File: src/rtl/sdram_pkg.sv
// Shared SDRAM controller definitions: command encodings, pin widths and
// the one-hot arbiter state encoding.
package sdram_pkg;

    localparam int CMD_W  = 4;
    localparam int ADDR_W = 12;
    localparam int BA_W   = 2;
    localparam int DQ_W   = 16;

    // {cs_n, ras_n, cas_n, we_n}
    localparam logic [CMD_W-1:0] CMD_NOP  = 4'b0111;
    localparam logic [CMD_W-1:0] CMD_PRE  = 4'b0010;
    localparam logic [CMD_W-1:0] CMD_AREF = 4'b0001;
    localparam logic [CMD_W-1:0] CMD_ACT  = 4'b0011;
    localparam logic [CMD_W-1:0] CMD_WR   = 4'b0100;
    localparam logic [CMD_W-1:0] CMD_RD   = 4'b0101;

    typedef enum logic [4:0] {
        ST_INIT  = 5'b00001,
        ST_ARBIT = 5'b00010,
        ST_AREF  = 5'b00100,
        ST_WRITE = 5'b01000,
        ST_READ  = 5'b10000
    } arb_state_e;

endpackage

File: src/rtl/sdram_ref_timer.sv
// Auto-refresh interval timer: raises ref_req every REF_PERIOD cycles once
// running, clears it on grant, and latches ref_overrun if a request is missed.
module sdram_ref_timer #(
    parameter int REF_PERIOD = 1560,
    parameter int CNT_W      = 11
) (
    input  logic sclk,
    input  logic reset,
    input  logic run,
    input  logic grant,
    output logic ref_req,
    output logic ref_overrun
);

    logic [CNT_W-1:0] cnt_q, cnt_d;
    logic             ref_req_q, ref_req_d;
    logic             ref_overrun_q, ref_overrun_d;
    logic             terminal;

    always_comb begin
        terminal      = run && (cnt_q == CNT_W'(REF_PERIOD - 1));
        cnt_d         = cnt_q;
        ref_req_d     = ref_req_q;
        ref_overrun_d = ref_overrun_q;
        if (run) begin
            cnt_d = terminal ? '0 : cnt_q + 1'b1;
        end
        // A new interval expiring wins over a grant on the same edge.
        if (terminal) begin
            ref_req_d = 1'b1;
        end else if (grant) begin
            ref_req_d = 1'b0;
        end
        if (terminal && ref_req_q) begin
            ref_overrun_d = 1'b1;
        end
    end

    always_ff @(posedge sclk or negedge reset) begin
        if (!reset) begin
            cnt_q         <= '0;
            ref_req_q     <= 1'b0;
            ref_overrun_q <= 1'b0;
        end else begin
            cnt_q         <= cnt_d;
            ref_req_q     <= ref_req_d;
            ref_overrun_q <= ref_overrun_d;
        end
    end

    assign ref_req     = ref_req_q;
    assign ref_overrun = ref_overrun_q;

endmodule

File: src/rtl/sdram_arbit.sv
// SDRAM command-bus arbiter between init, refresh, write and read engines.
// Define SDRAM_ARB_READ_EN to arbitrate the read port; otherwise it is ignored.
module sdram_arbit
    import sdram_pkg::*;
#(
    parameter int REF_PERIOD = 1560,
    parameter int CNT_W      = 11
) (
    input  logic              sclk,
    input  logic              reset,
    input  logic              init_done,
    input  logic [CMD_W-1:0]  init_cmd,
    input  logic [ADDR_W-1:0] init_addr,
    output logic              ref_req,
    output logic              ref_en,
    input  logic              ref_end,
    input  logic [CMD_W-1:0]  ref_cmd,
    input  logic [ADDR_W-1:0] ref_addr,
    input  logic              wr_req,
    output logic              wr_en,
    input  logic              wr_end,
    input  logic [CMD_W-1:0]  wr_cmd,
    input  logic [ADDR_W-1:0] wr_addr,
    input  logic [BA_W-1:0]   wr_bank,
    input  logic [DQ_W-1:0]   wr_data,
    input  logic              rd_req,
    output logic              rd_en,
    input  logic              rd_end,
    input  logic [CMD_W-1:0]  rd_cmd,
    input  logic [ADDR_W-1:0] rd_addr,
    input  logic [BA_W-1:0]   rd_bank,
    output logic [CMD_W-1:0]  sdram_cmd,
    output logic [ADDR_W-1:0] sdram_addr,
    output logic [BA_W-1:0]   sdram_ba,
    output logic [DQ_W-1:0]   sdram_dq_out,
    output logic              sdram_dq_oe,
    output logic              ref_overrun
);

    arb_state_e state_q, state_d;
    logic       ref_en_q, ref_en_d;
    logic       wr_en_q, wr_en_d;
    logic       ref_grant;
`ifdef SDRAM_ARB_READ_EN
    logic       rd_en_q, rd_en_d;
    logic       last_wr_q, last_wr_d;
`else
    logic       unused_rd;
    assign unused_rd = ^{rd_req, rd_end, rd_cmd, rd_addr, rd_bank};
`endif

    sdram_ref_timer #(
        .REF_PERIOD (REF_PERIOD),
        .CNT_W      (CNT_W)
    ) u_ref_timer (
        .sclk        (sclk),
        .reset       (reset),
        .run         (state_q != ST_INIT),
        .grant       (ref_grant),
        .ref_req     (ref_req),
        .ref_overrun (ref_overrun)
    );

    always_comb begin
        state_d   = state_q;
        ref_en_d  = 1'b0;
        wr_en_d   = 1'b0;
        ref_grant = 1'b0;
`ifdef SDRAM_ARB_READ_EN
        rd_en_d   = 1'b0;
        last_wr_d = last_wr_q;
`endif
        case (state_q)
            ST_INIT: begin
                if (init_done) state_d = ST_ARBIT;
            end
            ST_ARBIT: begin
                if (ref_req) begin
                    state_d   = ST_AREF;
                    ref_en_d  = 1'b1;
                    ref_grant = 1'b1;
`ifdef SDRAM_ARB_READ_EN
                // On a tie, serve whichever of write/read was not served last.
                end else if (wr_req && (!rd_req || !last_wr_q)) begin
                    state_d   = ST_WRITE;
                    wr_en_d   = 1'b1;
                    last_wr_d = 1'b1;
                end else if (rd_req) begin
                    state_d   = ST_READ;
                    rd_en_d   = 1'b1;
                    last_wr_d = 1'b0;
                end
`else
                end else if (wr_req) begin
                    state_d = ST_WRITE;
                    wr_en_d = 1'b1;
                end
`endif
            end
            ST_AREF: begin
                if (ref_end) state_d = ST_ARBIT;
            end
            ST_WRITE: begin
                if (wr_end) state_d = ST_ARBIT;
            end
`ifdef SDRAM_ARB_READ_EN
            ST_READ: begin
                if (rd_end) state_d = ST_ARBIT;
            end
`endif
            default: state_d = ST_ARBIT;
        endcase
    end

    always_ff @(posedge sclk or negedge reset) begin
        if (!reset) begin
            state_q   <= ST_INIT;
            ref_en_q  <= 1'b0;
            wr_en_q   <= 1'b0;
`ifdef SDRAM_ARB_READ_EN
            rd_en_q   <= 1'b0;
            last_wr_q <= 1'b0;
`endif
        end else begin
            state_q   <= state_d;
            ref_en_q  <= ref_en_d;
            wr_en_q   <= wr_en_d;
`ifdef SDRAM_ARB_READ_EN
            rd_en_q   <= rd_en_d;
            last_wr_q <= last_wr_d;
`endif
        end
    end

    assign ref_en = ref_en_q;
    assign wr_en  = wr_en_q;
`ifdef SDRAM_ARB_READ_EN
    assign rd_en  = rd_en_q;
`else
    assign rd_en  = 1'b0;
`endif

    // Pin mux is purely a function of the registered state.
    always_comb begin
        sdram_cmd    = CMD_NOP;
        sdram_addr   = '0;
        sdram_ba     = '0;
        sdram_dq_out = '0;
        sdram_dq_oe  = 1'b0;
        case (state_q)
            ST_INIT: begin
                sdram_cmd  = init_cmd;
                sdram_addr = init_addr;
            end
            ST_AREF: begin
                sdram_cmd  = ref_cmd;
                sdram_addr = ref_addr;
            end
            ST_WRITE: begin
                sdram_cmd    = wr_cmd;
                sdram_addr   = wr_addr;
                sdram_ba     = wr_bank;
                sdram_dq_out = wr_data;
                sdram_dq_oe  = 1'b1;
            end
`ifdef SDRAM_ARB_READ_EN
            ST_READ: begin
                sdram_cmd  = rd_cmd;
                sdram_addr = rd_addr;
                sdram_ba   = rd_bank;
            end
`endif
            default: ;
        endcase
    end

endmodule

File: config.mk
export PLATFORM = asap7
export DESIGN_NAME = sdram_arbit
export DESIGN_NICKNAME = d
export VERILOG_FILES = /design/src/rtl/sdram_pkg.sv /design/src/rtl/sdram_ref_timer.sv /design/src/rtl/sdram_arbit.sv
export SDC_FILE = /design/constraint.sdc
export NUM_CORES = 1
export LEC_CHECK = 0
export ABC_AREA = 1
export BUFFER_PORTS_ARGS = -buffer_cell BUFx2_ASAP7_75t_R
export CAP_MARGIN = 25
export CORE_MARGIN = 1.2
export CORE_UTILIZATION = 30
export CORNER = TC
export CTS_BUF_LIST = BUFx8_ASAP7_75t_R
export DETAILED_ROUTE_END_ITERATION = 7
export GPL_ROUTABILITY_DRIVEN = 0
export SYNTH_ARGS = -nofsm -noshare
export SYNTH_HDL_FRONTEND = slang
export SYNTH_SLANG_ARGS = --single-unit
File: constraint.sdc
# times in ps, capacitances in fF
create_clock -name sclk -period 395 [get_ports sclk]
set_clock_uncertainty 5 [all_clocks]
set_input_delay 79 -clock sclk [delete_from_list [all_inputs] [get_ports sclk]]
set_output_delay 79 -clock sclk [all_outputs]
set_load 5 [all_outputs]
# After elaboration in Yosys (flattened, before gate mapping)
# Cells that the tools add are included.
# word_totals
reg_bits	20
latchBits	0
ram_bits	0
mem_bits_ro	0
input_bits	92
output_inout_bits	40
mem_count	0
# classes
add_sub_neg	1
mul	0
div	0
magnitude_cmp	0
eq_ne	10
shifts	0
muxes	19
bitwise	0
n_reduce_logical	4
# op_table
cell	count
$pmux 12 s3	1
$mux 5	5
$pmux 5 s4	1
$mux 16	1
$pmux 4 s3	1
$add 11x1->11 const B	1
$eq 11x11->1 const B	1
$mux 11	1
$mux 1	8
$ne 2x2->1 const B	3
$eq 5x1->1 const B	1
$eq 5x2->1 const B	1
$eq 5x3->1 const B	1
$eq 5x4->1 const B	1
$ne 5x1->1 const B	1
$reduce_and 4->1	1
$ne 3x2->1 const B	1
$logic_and 1x1->1	2
$mux 2	1
$reduce_bool 2->1	1

# Logic depth before layout (Yosys ltp)
# Gate-level depths: netlist of the first run.
# logic_depth
ltp_word	4
depth_mapped	9
ltp_nobuf	9

# Cells and area by module
# Synthesis of the first run repeated with hierarchy kept, for this count alone.
# unflattened
cells_unflattened	211
hier_area_um2	26.302
# modules_own_cells
mod	instances	cells_each	area_each_um2	seq_area_each_um2
sdram_arbit	1	135	14.770	2.274
sdram_ref_timer	1	76	11.533	4.928

# Worst setup path after synthesis of the first run
# OpenSTA, ideal clock, no wires.
# synth_timing
path_type	register -> output
start	register state_q[0]
end	output port sdram_cmd[0]
t_arrival_ps	234.2
path_slack_ps	76.8
stages_incl_launch_ff	6
path_buffers	1
path_cell_list	DFFASRHQNx1 NAND2x1 NOR2x1 BUFx2 OR3x2 NAND3x1
# synth_between
elab_chain_len	2
# synth_rtl
item	line_no	rtl
start, declared	sdram_arbit.sv:40	arb_state_e state_q, state_d;
start signal, assigned	sdram_arbit.sv:125	state_q <= state_d;
$eq 5x4->1 (tied with other cells)	sdram_arbit.sv:150	case (state_q)
$pmux 4 s3 (*)	sdram_arbit.sv:150	
end, declared	sdram_arbit.sv:32	output logic [CMD_W-1:0] sdram_cmd,
# Mark *: on every way between the ends. The rest lies on a longest branch, timed or not.

# Final worst setup path of the first run
# layout_timing
start	register state_q[0]
end	output port sdram_addr[7]
# layout_between
elab_chain_len	2
# layout_rtl
item	line_no	rtl
$eq 5x4->1 (tied with other cells)	sdram_arbit.sv:150	
$pmux 12 s3 (*)	sdram_arbit.sv:150	
end, declared	sdram_arbit.sv:33	output logic [ADDR_W-1:0] sdram_addr,
# Marked as above.

==> impl_metrics.ini, run 1 <==
[detailed_routing]
drcViolationCount = 0
antenna_left = 0
totalWireLength_um = 604
first_iter_violations = 44
first_pass_iters = 4
vias_per_cell = 5.71
post_drt_wl_per_cell_um = 1.71
dr_total_vias = 2020

[timing]
period_share = 0.962
setup_violations = 0
layout_min_cycle_time_ps = 380
hold_violations = 0
max_freq_mhz = 2630
maxSlewViolCount = 0
fin_tns_setup_ps = 0
slew_headroom = 0.734
worstMarginPinSlew_ps = 85.0
rsz0062_at_grt = no

[finish]
drive_above_1_share = 0.531
fin_cells = 354
fin_nets = 387
num_antenna_cells = 0
areaGrowthSynthToFinish_pct = 51.3

[worst_setup_path]
end_kind = output port
max_stage_delay_ps = 77
reg2reg_slack_ps = 112
r2r_start = state_q[1]$_DFFE_PN0P_
r2r_end = u_ref_timer.cnt_q[8]$_DFFE_PN0P_
critPathLaunchType = register
worstPathCellList = NAND2x1 > NOR2x1 > BUFx3 > AO221x1 > BUFx2
r2r_cells = 7
slowest_stage = DFFASRHQNx1
path_class = register to output port
path_max_fanout = 14
required_ps = 311
arrival_ps = 296

[placed_design]
port_buffers = 110
place_inst = 350
dp_hpwl_um = 511

[synth]
syn_inst = 165
seq_area_frac_synth = 0.337
synth_area_per_cell_sq_um = 0.130
syn_area_sq_um = 21.4
yosys_warnings = 1
synth-main-ff-cell = DFFASRHQNx1
ys_types = 28
synth_seq_cells = 19
synthArstFlopShare = 1.00

[pwr]
ir_drop_uv = 1650
p_total_uw = 224
p_leak_uw = 0.0283
powerDensity_nw_per_um2 = 6920

[clock_tree]
cts_setup_buffers = 0
path_clk_slew_ps = 14
post_cts_resized = 0
cts-buffers-inserted = 3
cts_sinks = 19
clkLatencyLatePin_ps = 44
ctsRootBufferMaster = BUFx8
cts_hold_buf = 0
cts.path.max_buffers = 2
h-tree-depth = 1
cts_tree = done

[floorplan]
pin_count = 132
rows = 30
placeableCoreArea_sq_um = 67.8
start_util = 0.316
die_y_um = 10.8
die_area_sq_um = 118
die_w_um = 10.8

[status]
status = finished, final reports clean

[min_path]
worstHoldPathType = primary input to async pin

[grt]
grt_pass1_wl_um = 964
grtUsageTotal = 0.0613
grt.overflow.total = 0
grt_pass1_vias = 1914
grt_max_degree = 21

[flow_run]
maxCapViolCount = 0
-- cells in the final DEF (no fill, tap or decap) --
cell,synthesis,routed
NAND3x1,7,7
BUFx3,0,5
AND2x2,21,21
TIELOx1,1,1
TIEHIx1,1,19
BUFx2,8,110
INVx4,1,1
AO21x1,2,2
OAI21x1,3,3
OR4x1,1,1
BUFx8,0,3
AOI21x1,4,4
INVx2,4,4
AND3x1,18,18
NAND2x2,1,1
NOR2x2,1,1
XOR2x2,3,3
AO221x1,13,13
XNOR2x2,1,1
OR3x1,2,2
NOR3x1,5,5
DFFASRHQNx1,19,19
INVx3,1,1
INVx1,17,18
OR3x2,1,1
AOI22x1,3,3
NAND2x1,11,11
OA21x2,2,2
AO21x2,2,2
NOR2x1,12,12
-- Yosys cell counts (2+ instances only) --
library cell / instances / area [sq um]
INVx1: 17 / 0.744
AO21x1: 2 / 0.175
NAND2x1: 11 / 0.962
OR3x1: 2 / 0.175
OA21x2: 2 / 0.204
AOI22x1: 3 / 0.437
NOR2x1: 12 / 1.05
BUFx2: 8 / 0.583
AND2x2: 21 / 1.84
OAI21x1: 3 / 0.350
XOR2x2: 3 / 0.481
AOI21x1: 4 / 0.467
AO221x1: 13 / 1.90
AO21x2: 2 / 0.204
INVx2: 4 / 0.233
AND3x1: 18 / 1.57
DFFASRHQNx1: 19 / 7.20
NAND3x1: 7 / 1.12
NOR3x1: 5 / 0.802
-- worst max-delay path, delay by kind of cell, from the launching register on --
kind | cells | cell delay (ps)
and+or+nand+nor | 2 | 73
buffers and inverters | 2 | 67
DFF | 1 | 77
AOI/OAI and AO/OA | 1 | 34
-- cells by family (layout without fill, tap and decap cells) --
logic type,Yosys count,after routing,share of synthesized area
simple gates,80,80,0.375
buf+inv,31,142,0.0804
compound gates,29,29,0.174
flops,19,19,0.337
xor+xnor,4,4,0.0300
other cells,2,20,0.00409
-- power by group --
part,switching (uW),internal (uW)
Clock,17.6,26.3
Sequential,3.27,43.1
Combinational,81.8,52.1
Total,103,121
-- registers in the layout (all words and copies together), names as in the netlist --
name                     cells
state_q                      4
u_ref_timer.ref_req          1
u_ref_timer.ref_overrun      1
wr_en                        1
u_ref_timer.cnt_q           11
ref_en                       1
-- metal layers --
layer | wire (um) | track usage
M2 | 246 | 0.153
M3 | 234 | 0.0989
M7 | 0 | 0
M4 | 81 | 0.0226
M5 | 41 | 0.0282
M6 | 0 | 0
-- cell type report --
class,count,area [sq um]
Clock inverter,1,0.0437
Multi-Input combinational cell,113,12.4
Sequential cell,19,7.20
Timing Repair Buffer,115,8.46
Tap cell,60,1.75
Tie cell,20,0.875
Clock buffer,3,0.525
Inverter,23,1.14
Fill cell,368,35.4
-- metrics by stage --
stage | cell area, sq um | setup WS (ps) | utilization | hold slack (ps)
after detailed placement | 31.8 | 62.5 | 0.469 | 62.5
after CTS | 32.4 | 13.3 | 0.478 | 40.1
after global routing | 32.4 | 1.76 | 0.478 | 38.3
final | 32.4 | 15.1 | 0.478 | 36.8
after floorplan | 22.2 | 76.8 | - | 47.3
after global placement | 31.8 | 61.1 | 0.469 | 61.3
-- worst max path at each step --
stage / slack, ps / startpoint / end
3_3_place_gp: 61 / state_q[0]$_DFFE_PN1P_ / sdram_addr[1]
4_1_cts: 13 / state_q[0]$_DFFE_PN1P_ / sdram_addr[7]
2_1_floorplan: 77 / state_q[0]$_DFFE_PN1P_ / sdram_cmd[0]
6_report: 15 / state_q[0]$_DFFE_PN1P_ / sdram_addr[7]
3_5_place_dp: 63 / state_q[0]$_DFFE_PN1P_ / sdram_addr[7]
5_1_grt: 2 / state_q[0]$_DFFE_PN1P_ / sdram_dq_out[5]
Note: power is estimated with default switching activity, not from simulation.
==> run 2, diff against run 1 <==
--- a/config.mk
+++ b/config.mk
@@ -8,7 +8,6 @@
 export ABC_AREA = 1
 export BUFFER_PORTS_ARGS = -buffer_cell BUFx2_ASAP7_75t_R
 export CAP_MARGIN = 25
-export CORE_MARGIN = 1.2
 export CORE_UTILIZATION = 30
 export CORNER = TC
 export CTS_BUF_LIST = BUFx8_ASAP7_75t_R
==> impl_metrics.ini, run 2 (synthesized netlist as in run 1, its figures left out) <==
[status]
status = finished, final reports clean

[clock_tree]
ctsRootBufferMaster = BUFx8
cts-buffers-inserted = 3
cts_sinks = 19
post_cts_resized = 0
h-tree-depth = 1
cts.path.max_buffers = 2
cts_tree = done
path_clk_slew_ps = 14
cts_hold_buf = 0
cts_setup_buffers = 0
clkLatencyLatePin_ps = 44

[grt]
grtUsageTotal = 0.0619
grt_pass1_wl_um = 876
grt_max_degree = 23
grt.overflow.total = 0
grt_pass1_vias = 1851

[worst_setup_path]
worstPathCellList = NAND2x1 > NOR2x2 > BUFx3 > AO221x1 > BUFx2
required_ps = 311
path_class = register to output port
end_kind = output port
slowest_stage = DFFASRHQNx1
max_stage_delay_ps = 77
path_max_fanout = 22
critPathLaunchType = register
arrival_ps = 298

[detailed_routing]
m4WireLength_um = 88
first_pass_iters = 4
dr_total_vias = 1975
drcViolationCount = 0
totalWireLength_um = 566
antenna_left = 0
post_drt_wl_per_cell_um = 1.60
wl_m2_um = 215
vias_per_cell = 5.58
first_iter_violations = 43
wl_m3_um = 224

[timing]
holdWs_ps = 37.4
fin_tns_setup_ps = 0
setup_violations = 0
slew_headroom = 0.727
maxSlewViolCount = 0
rsz0062_at_grt = no
setup_slack_ps = 13.3
worstMarginPinSlew_ps = 87.3
layout_min_cycle_time_ps = 382
period_share = 0.966
hold_violations = 0
max_freq_mhz = 2620

[placed_design]
dp_hpwl_um = 478
port_buffers = 110
place_ws_ps = 52.5
placed_cell_area_sq_um = 31.8

[pwr]
powerDensity_nw_per_um2 = 6940
ir_drop_uv = 1690
p_clk_frac = 0.194
pwr-share-seq = 0.206
p_leak_uw = 0.0284
swShare = 0.459
p_int_uw = 122
p_switching_uw = 103
p_comb_frac = 0.601

[floorplan]
pin_count = 132
placeableCoreArea_sq_um = 67.8
die_w_um = 10.4
die_y_um = 10.4
rows = 30
start_util = 0.316
die_area_sq_um = 109

[finish]
num_antenna_cells = 0
most-common-layout-cells = 110 x BUFx2, 21 x AND2x2, 19 x DFFASRHQNx1, 19 x TIEHIx1
largest_register_ffs = 11
fin_area_sq_um = 32.4
final_util = 0.478
final_common_cell = BUFx2
fin_nets = 387
areaGrowthSynthToFinish_pct = 51.6
largestRegisters = u_ref_timer.cnt_q (11), state_q (4)
largest-register = u_ref_timer.cnt_q
drive_above_1_share = 0.534

[flow_run]
maxCapViolCount = 0

[min_path]
worstHoldPathType = primary input to async pin
## run 2: path summary, 6_finish.rpt
kind | depth (start not counted) | start | to | slack (ps)
max reg2reg | 7 | state_q[1]$_DFFE_PN0P_ | u_ref_timer.cnt_q[8]$_DFFE_PN0P_ | 115
min in group sclk | 2 | wr_req | wr_en$_DFF_PN0_ | 52
max in group asynchronous | 1 | reset | state_q[0]$_DFFE_PN1P_ | 299
max | 5 | state_q[0]$_DFFE_PN1P_ | sdram_addr[3] | 13
min | 1 | reset | u_ref_timer.cnt_q[3]$_DFFE_PN0P_ | 37
min reg2reg | 1 | u_ref_timer.ref_req$_DFFE_PN0P_ | state_q[2]$_DFFE_PN0P_ | 61
## run 2: critical path, delay by kind of cell (launching register included)
family	cells	cell delay, ps
AO/OA/AOI/OAI	1	36
flip-flops	1	77
AND/OR/NAND/NOR	2	69
buffers and inverters	2	68
## run 2: through the flow
stage,std cells,power [uW]
detailed placement,350,182
global placement,350,182
CTS,354,226
global route,354,234
finish,354,225
floorplan,183,141
## run 2: layout make-up
type | instances | area [sq um]
fill | 362 | 35.4
multi-input combinational | 113 | 12.5
timing repair buffer | 115 | 8.46
sequential | 19 | 7.20
tap | 60 | 1.75
inverter | 23 | 1.14
tie | 20 | 0.875
clock buffer | 3 | 0.525
clock inverter | 1 | 0.0437
## run 2: layer usage
metal  track usage  share of wire  vias to the layer above
M6               0              0                        0
M4          0.0184           0.16                       49
M7               0              0                        -
M3           0.102           0.40                      157
M5          0.0309          0.067                        0
M2           0.155           0.38                      977
M1               -              -                      792
## run 2: power groups by stage
stage / Clock, uW / Sequential (uW) / Combinational (uW)
after floorplan: 0 / 46.9 / 94.5
final: 43.6 / 46.3 / 135
after global routing: 46.5 / 46.5 / 141
after CTS: 44.3 / 46.3 / 135
after detailed placement: 0 / 47.2 / 135
after global placement: 0 / 47.1 / 135
==> run 3, diff against run 2 <==
--- a/config.mk
+++ b/config.mk
@@ -8,11 +8,15 @@
 export ABC_AREA = 1
 export BUFFER_PORTS_ARGS = -buffer_cell BUFx2_ASAP7_75t_R
 export CAP_MARGIN = 25
-export CORE_UTILIZATION = 30
+export CELL_PAD_IN_SITES_DETAIL_PLACEMENT = 1
+export CELL_PAD_IN_SITES_GLOBAL_PLACEMENT = 2
+export CORE_UTILIZATION = 25
 export CORNER = TC
 export CTS_BUF_LIST = BUFx8_ASAP7_75t_R
 export DETAILED_ROUTE_END_ITERATION = 7
 export GPL_ROUTABILITY_DRIVEN = 0
+export PLACE_DENSITY_LB_ADDON = 0.1
+export SLEW_MARGIN = 20
 export SYNTH_ARGS = -nofsm -noshare
 export SYNTH_HDL_FRONTEND = slang
 export SYNTH_SLANG_ARGS = --single-unit
==> impl_metrics.ini, run 3 (synthesized netlist as in run 1, its figures left out) <==
[clock_tree]
post_cts_resized = 0
clkLatencyLatePin_ps = 45
cts_setup_buffers = 0
h-tree-depth = 1
cts-buffers-inserted = 3
ctsRootBufferMaster = BUFx8
path_clk_slew_ps = 15
cts_tree = done
cts_hold_buf = 0
cts.path.max_buffers = 2
cts_sinks = 19

[placed_design]
port_buffers = 110
place_ws_ps = 64.6
dp_hpwl_um = 530

[pwr]
p_leak_uw = 0.0283
powerDensity_nw_per_um2 = 6930
p_total_uw = 226
ir_drop_uv = 2160

[finish]
drive_above_1_share = 0.531
num_antenna_cells = 0
largestRegisters = u_ref_timer.cnt_q (11), state_q (4)
largest-register = u_ref_timer.cnt_q
areaGrowthSynthToFinish_pct = 52.1
largest_register_ffs = 11
final_common_cell = BUFx2
fin_nets = 387
most-common-layout-cells = 110 x BUFx2, 21 x AND2x2, 19 x DFFASRHQNx1, 19 x TIEHIx1

[worst_setup_path]
worstPathCellList = AND2x2 > NAND2x1 > INVx2 > OR3x2 > NAND3x1 > BUFx2
required_ps = 311
path_max_fanout = 5
slowest_stage = DFFASRHQNx1
end_kind = output port
path_class = register to output port
cpLargestDelayFamily = simple AND/OR/NAND/NOR gates
max_stage_delay_ps = 78
arrival_ps = 296
critPathLaunchType = register
cp_num_buf_inv = 2

[timing]
rsz0062_at_grt = no
fin_tns_setup_ps = 0
layout_min_cycle_time_ps = 380
slew_headroom = 0.729
hold_violations = 0
period_share = 0.962
maxSlewViolCount = 0
setup_violations = 0
worstMarginPinSlew_ps = 86.8
setup_slack_ps = 15.1
max_freq_mhz = 2630
holdWs_ps = 37.1

[detailed_routing]
post_drt_wl_per_cell_um = 1.76
vias_per_cell = 5.46
dr_total_vias = 1965
first_pass_iters = 4
drcViolationCount = 0
first_iter_violations = 37
totalWireLength_um = 634
antenna_left = 0

[grt]
grt.overflow.total = 0
grt_pass1_wl_um = 970
grt_pass1_vias = 1995
grtUsageTotal = 0.0596
grt_max_degree = 23

[status]
status = finished, final reports clean

[min_path]
worstHoldPathType = primary input to async pin

[floorplan]
die_area_sq_um = 127
pin_count = 132
rows = 33
die_w_um = 11.3
die_y_um = 11.3
start_util = 0.262
placeableCoreArea_sq_um = 81.8

[flow_run]
maxCapViolCount = 0
-- run 3: cell count changes in the layout (fill, tap and decap cells not counted) --
cell,previous run,this run
NOR2x2,2,1
NOR2x1,11,12
-- run 3: path summary, 6_finish.rpt --
check,from,to,slack (ps),cells after the start
worst max-delay path,state_q[2]$_DFFE_PN0P_,sdram_cmd[0],15,6
worst min-delay path,reset,ref_en$_DFF_PN0_,37,1
worst max register to register,state_q[1]$_DFFE_PN0P_,u_ref_timer.cnt_q[8]$_DFFE_PN0P_,114,7
worst min register to register,u_ref_timer.ref_req$_DFFE_PN0P_,state_q[2]$_DFFE_PN0P_,61,1
max in group asynchronous,reset,state_q[0]$_DFFE_PN1P_,303,1
min in group sclk,wr_req,wr_en$_DFF_PN0_,50,2
-- run 3: area by class of cell --
| class | count | area, sq um |
|---|---|---|
| inverter | 23 | 1.14 |
| clock buffer | 3 | 0.525 |
| multi-input combinational | 113 | 12.4 |
| clock inverter | 1 | 0.0437 |
| sequential | 19 | 7.20 |
| tap | 66 | 1.92 |
| tie | 20 | 0.875 |
| fill | 573 | 49.2 |
| timing repair buffer | 115 | 8.46 |
-- run 3: report_power, final --
| group | internal [uW] | leakage (uW) | total, uW | switching, uW |
|---|---|---|---|---|
| sequential | 43.0 | 0.00298 | 46.2 | 3.23 |
| combinational | 52.1 | 0.0246 | 135 | 82.5 |
| clock | 26.3 | 0.000742 | 44.9 | 18.6 |
| total | 121 | 0.0283 | 226 | 104 |
-- run 3: metrics by stage --
stage / area (sq um) / instances / utilization
final: 32.6 / 360 / 0.398
after global routing: 32.6 / 360 / 0.398
after CTS: 32.6 / 360 / 0.398
after detailed placement: 32.0 / 356 / 0.391
after global placement: 32.0 / 356 / 0.391
after floorplan: 22.2 / 183 / -
-- run 3: metal layers --
layer	wire, um	up-vias	GRT usage	part of all wire
M7	0	-	0	0
M6	0	0	0	0
M5	41	0	0.0275	0.065
M4	73	50	0.0171	0.12
M3	234	125	0.101	0.37
M2	284	998	0.149	0.45
M1	-	792	-	-
